<file path="src/rtl/finger_round_engine.sv">
// Round engine for the Finger Dancer core: draws a random target pattern, waits
// for the synchronised switches to match it within a tick window, and keeps score.
module finger_round_engine #(
    parameter int          N      = 4,
    parameter int          ROUNDS = 10,
    parameter int          WINDOW = 8,
    parameter logic [15:0] SEED   = 16'hACE1,
    localparam int         CW     = $clog2(ROUNDS + 1)
) (
    input  logic          board_clk,
    input  logic          rst_btn,
    input  logic          tick,
    input  logic          start,
    input  logic [N-1:0]  sw,
    output logic [N-1:0]  pattern,
    output logic          game,
    output logic [CW-1:0] count,
    output logic [CW-1:0] score,
    output logic          roundres,
    output logic          round_valid,
    output logic          done
);

    localparam int          WW       = (WINDOW > 1) ? $clog2(WINDOW) : 1;
    localparam logic [WW-1:0] WIN_LAST = WW'(WINDOW - 1);

    typedef enum logic [2:0] {
        S_IDLE,
        S_SHOW,
        S_WAIT,
        S_JUDGE,
        S_OVER
    } state_t;

    state_t        state_q, state_d;
    logic [15:0]   lfsr_q, lfsr_d;
    logic [N-1:0]  pattern_q, pattern_d;
    logic [CW-1:0] count_q, count_d;
    logic [CW-1:0] score_q, score_d;
    logic          roundres_q, roundres_d;
    logic          round_valid_q, round_valid_d;
    logic          done_q, done_d;
    logic          game_q, game_d;
    logic          hit_q, hit_d;
    logic [WW-1:0] win_q, win_d;
    logic [N-1:0]  sw_meta_q, sw_meta_d;
    logic [N-1:0]  sw_s_q, sw_s_d;

    logic [15:0]   lfsr_next;
    logic [N-1:0]  candidate;

    assign lfsr_next = lfsr_q[0] ? ((lfsr_q >> 1) ^ 16'hB400) : (lfsr_q >> 1);
    assign candidate = lfsr_next[N-1:0];

    always_comb begin
        state_d       = state_q;
        lfsr_d        = lfsr_q;
        pattern_d     = pattern_q;
        count_d       = count_q;
        score_d       = score_q;
        roundres_d    = roundres_q;
        round_valid_d = 1'b0;
        hit_d         = hit_q;
        win_d         = win_q;
        sw_meta_d     = sw;
        sw_s_d        = sw_meta_q;

        case (state_q)
            S_IDLE, S_OVER: begin
                if (start) begin
                    state_d    = S_SHOW;
                    count_d    = '0;
                    score_d    = '0;
                    roundres_d = 1'b0;
                end
            end
            S_SHOW: begin
                lfsr_d = lfsr_next;
                // A repeat of the last target is rejected so stale switches cannot score instantly
                if (candidate != '0 && candidate != pattern_q) begin
                    pattern_d = candidate;
                    win_d     = '0;
                    state_d   = S_WAIT;
                end
            end
            S_WAIT: begin
                if (sw_s_q == pattern_q) begin
                    hit_d   = 1'b1;
                    state_d = S_JUDGE;
                end else if (tick) begin
                    if (win_q == WIN_LAST) begin
                        hit_d   = 1'b0;
                        state_d = S_JUDGE;
                    end else begin
                        win_d = win_q + WW'(1);
                    end
                end
            end
            S_JUDGE: begin
                roundres_d    = hit_q;
                round_valid_d = 1'b1;
                count_d       = count_q + CW'(1);
                score_d       = score_q + CW'(hit_q);
                state_d       = (count_d == CW'(ROUNDS)) ? S_OVER : S_SHOW;
            end
            default: state_d = S_IDLE;
        endcase

        game_d = (state_d == S_SHOW) || (state_d == S_WAIT) || (state_d == S_JUDGE);
        done_d = (state_d == S_OVER);
    end

    always_ff @(posedge board_clk or negedge rst_btn) begin
        if (!rst_btn) begin
            state_q       <= S_IDLE;
            lfsr_q        <= SEED;
            pattern_q     <= '0;
            count_q       <= '0;
            score_q       <= '0;
            roundres_q    <= 1'b0;
            round_valid_q <= 1'b0;
            done_q        <= 1'b0;
            game_q        <= 1'b0;
            hit_q         <= 1'b0;
            win_q         <= '0;
            sw_meta_q     <= '0;
            sw_s_q        <= '0;
        end else begin
            state_q       <= state_d;
            lfsr_q        <= lfsr_d;
            pattern_q     <= pattern_d;
            count_q       <= count_d;
            score_q       <= score_d;
            roundres_q    <= roundres_d;
            round_valid_q <= round_valid_d;
            done_q        <= done_d;
            game_q        <= game_d;
            hit_q         <= hit_d;
            win_q         <= win_d;
            sw_meta_q     <= sw_meta_d;
            sw_s_q        <= sw_s_d;
        end
    end

    assign pattern     = pattern_q;
    assign game        = game_q;
    assign count       = count_q;
    assign score       = score_q;
    assign roundres    = roundres_q;
    assign round_valid = round_valid_q;
    assign done        = done_q;

endmodule
</file>
<file path="config.mk">
export PLATFORM = ihp-sg13g2
export DESIGN_NAME = finger_round_engine
export DESIGN_NICKNAME = d
export VERILOG_FILES = /design/src/rtl/finger_round_engine.sv
export SDC_FILE = /design/constraint.sdc
export NUM_CORES = 1
export LEC_CHECK = 0
export BUFFER_PORTS_ARGS = -buffer_cell sg13g2_buf_2
export CORE_MARGIN = 25
export CORE_UTILIZATION = 40
export DETAILED_ROUTE_END_ITERATION = 8
export PLACE_DENSITY_LB_ADDON = 0.25
export SLEW_MARGIN = 20
export SYNTH_ARGS = -nofsm -noshare
export SYNTH_HDL_FRONTEND = slang
export SYNTH_SLANG_ARGS = --single-unit
</file>
<file path="constraint.sdc">
create_clock -name board_clk -period 0.95 [get_ports board_clk]
set_clock_uncertainty 0.05 [all_clocks]
set_input_delay 0.2375 -clock board_clk [delete_from_list [all_inputs] [get_ports board_clk]]
set_output_delay 0.2375 -clock board_clk [all_outputs]
set_load 0.01 [all_outputs]
</file>
==> impl_summary.txt <==
----------------------------------------------------
[Timing]
  TNS Setup ... -0.0865 ns
  Minimum period implied by the final worst setup slack ... 0.986 ns
  Number of max-fanout violations in the final report ... 0
  Max-Slew Margin vs Limit ... 91.0%
  Slew Viols, Final ... 0
  Period Utilization, post-route ... 104%
  Hold Vio Cnt, Final ... 0
  Setup violation total in the final timing report ... 5
  Slew @ Worst Pin ... ~0.23 ns
  Smallest setup slack after layout ... -0.0358 ns
  Setup repair after global routing missed its margin ... yes
  Maximum clock rate ... around 1.0 GHz

[Pwr]
  Clock group share of total power ... 12.6%
  Psw ... 1.69 mW
  Switching part of the total ... about a quarter
  Peak ir drop on the vdd network ... 15.0 mV
  Design internal power ... 5.13 mW
  Leakage power total ... 281 nW
  Total power per unit cell area ... 1520 mW/mm^2
  Portion of total power attributed to sequential cells ... a little under three fifths
  Fraction of power consumed by combinational cells ... 30.2%

[GRT]
  Antenna violations before repair ... 0
  Total global routing overflow ... 0
  Global-route wire length before repair ... 9.29 mm
  Via count of the first global-routing pass ... around 1500
  Largest net degree at the start of global routing ... 9
  Global Route Usage Sum ... 3.97%

[Yosys]
  Post-synthesis cell area ... ~0.0036 sq mm
  Cell types with the largest area share after synthesis ... sg13g2_dfrbpq_1 63%, sg13g2_mux2_1 5.1%, sg13g2_xnor2_1 4.9%
  Share of the synthesized area in the top cell type ... 63.3%
  Number of warnings issued by yosys ... 1
  Post-synthesis average cell area ... 21.2 sq um
  Cell type with the largest total area after synthesis ... sg13g2_dfrbpq_1
  Number of instances in the synthesized netlist ... 168
  Mapped Nets ... 176
  Synthesized flop and latch total ... 46
  Count of unique library cells instantiated by Yosys ... 29
  Part of the Yosys area used for sequential elements ... 63.3%
  Top FF cell, synth ... sg13g2_dfrbpq_1
  Most frequent cell after synthesis ... sg13g2_dfrbpq_1
  Top cells by instance count after synthesis ... 46 x sg13g2_dfrbpq_1, 14 x sg13g2_nand2_1, 14 x sg13g2_o21ai_1

[Clock tree]
  Reg clk slew, reported paths ... 0.05 ns
  Worst-case clock buffer depth ... 2
  Count of hold buffers inserted by post-cts repair ... 0
  Clk Tree Root Cell ... sg13g2_buf_4
  Clock tree sinks ... 46
  H-tree Lvls ... 3
  Clock latency of the later-clocked register in the worst-skew pair ... 0.24 ns
  Number of buffers inserted during clock tree synthesis ... 9
  Clock tree from TritonCTS ... done

[Final layout]
  Number of antenna cells inserted ... 0
  Ratio of cells with drive above 1 in the final layout ... between 20% and 30%
  Number of nets at the end of the flow ... 262
  Area added between synthesis and finish ... 25.7%
  FILL cells ... between 400 and 500

[Worst hold path]
  Hold Startpoint ... sw[0]
  Hold Path Class ... in2reg

[Setup path]
  Buffering stage count on the worst path with inverters included ... 0
  Delay contributed by the slowest stage of the critical path ... 0.21 ns
  Ordered cell list for the critical path ... xnor2_1 -> nand4_1 -> and2_2 -> mux2_1
  Startpoint type of the worst setup path ... register
  Capturing element type of the critical path ... register
  Worst path required time ... around 1 ns
  Startpoint of the lowest-slack register-to-register path ... pattern[3]
  Worst Setup Path Type ... reg2reg
  Master of the slowest instance on the critical path ... sg13g2_dfrbpq_2
  Arrival time at the worst endpoint ... roughly 1.1 ns
  Worst-path maximum fanout ... 4
  Cell type group with the largest total delay on the critical path ... simple AND/OR/NAND/NOR gates
  Start point of the critical path ... pattern[3]

[Routing]
  Post-route ant nets ... 0
  Sum of routed wire segments on Metal2 ... 3.39 mm
  Drt wl/cell ... 22.6 um
  Total length of routed Metal4 wires ... 62 um
  Metal3 routed WL ... 2.40 mm
  Number of design-rule violations left by the first detailed-router iteration ... ~110
  Total iterations of the first detailed-routing run ... 4
  Total number of vias ... between 1000 and 1500
  Total routed wirelength ... 5.85 mm
  Top layer in use ... Metal4
  Post-detailed-route DRC marker count ... 0
  Via density per instance ... 5.73

[Placed design]
  Buffers added on ports ... 23
  Placed wire-length estimate after detailed placement ... 4.38 mm
  Pre-CTS setup slack ... -0.0615 ns
  Global placement routability congestion ... roughly 0.47

[Flow run]
  Count of max-cap constraint violations ... 0

[Floorplan]
  Area inside the core boundary ... between 0.008 and 0.009 sq mm
  Die Footprint ... 0.0208 sq mm
  Effective utilization at floorplan ... 41.9%
  Placement row count ... 24
  Total I/O pin count ... 24
  Vertical die dimension ... between 100 and 150 um
  Well tap count ... 0
  Overall die width ... 144 um

[Run status]
  Outcome ... finished with violations
  Failing checks ... negative setup slack

----------------------------------------------------
[final cells by class]
type | instances | area [sq um] | share of cell area (%)
Sequential cell | 46 | 2270 | 50.8
Multi-Input combinational cell | 106 | 1230 | 27.5
Timing Repair Buffer | 79 | 728 | 16.3
Clock buffer | 14 | 167 | 3.73
Inverter | 12 | 67.1 | 1.50
Clock inverter | 2 | 10.9 | 0.243
[routing by layer]
| metal | global-route usage (%) | up-vias |
|---|---|---|
| Metal4 | 0 | 0 |
| Metal5 | 0 | - |
| Metal3 | 5.87 | 20 |
| Metal1 | - | 795 |
| Metal2 | 10.5 | 669 |
[final timing paths]
| kind | to | slack [ns] | depth (start not counted) |
|---|---|---|---|
| max in group asynchronous | sw_meta_q[2] | 0.40 | 2 |
| min in group asynchronous | lfsr_q[10] | 0.20 | 1 |
| max | pattern[3] | -0.04 | 4 |
| min reg2reg | sw_s_q[3] | 0.15 | 0 |
| min | sw_meta_q[0] | 0.04 | 1 |
| max reg2reg | pattern[3] | -0.04 | 4 |
[power by group through the flow]
stage / Clock (mW) / Sequential (mW) / Combinational, mW
finish: 0.857 / 3.90 / 2.06
global route: 0.964 / 3.97 / 2.28
CTS: 0.886 / 3.91 / 1.92
detailed placement: 0 / 3.92 / 1.86
global placement: 0 / 3.89 / 1.82
floorplan: 0 / 3.91 / 1.07
[registers in the layout, indices dropped and copies added (netlist names), 2 cells and up]
register   count
sw_meta_q      4
win_q          3
lfsr_q        16
count          4
score          4
state_q        2
sw_s_q         4
pattern        4
[cell usage in the layout, fill, tap and decap left out, drive strengths merged]
master / count
buf: 93
dfrbpq: 46
nand2: 14
o21ai: 14
inv: 14
mux2: 13
xnor2: 12
nor2: 10
nand4: 8
nand3b: 5
a21oi: 5
and2: 4
nand3: 3
nor3: 3
a22oi: 3
a21o: 2
a221oi: 2
nor2b: 2
and3: 2
or4: 1
or2: 1
xor2: 1
nand2b: 1
[what timing repair did]
item,in CTS,in global routing
setup buffers,5,6
endpoints found under the setup margin,17,27
resized for setup,7,11
pin swaps,6,10
[metrics by stage]
step	hold slack (ns)	instances	instance area, sq um	util (%)	total power [mW]
final	0.0371	259	4470	52.7	6.82
after global routing	0.00350	259	4470	52.7	7.21
after CTS	0.0273	254	4380	51.6	6.72
after detailed placement	0.134	233	4140	48.8	5.78
after global placement	0.134	233	4140	48.8	5.71
after floorplan	0.134	168	3570	-	4.98
[logic make-up after synthesis]
kind of cell              share of synthesized area (%)
buffers and inverters                              2.91
and+or+nand+nor                                    14.4
muxes                                              6.78
AOI/OAI and AO/OA                                  7.29
xor gates and xnor gates                           5.30
DFF                                                63.3
Note: power is estimated with default switching activity, not from simulation.
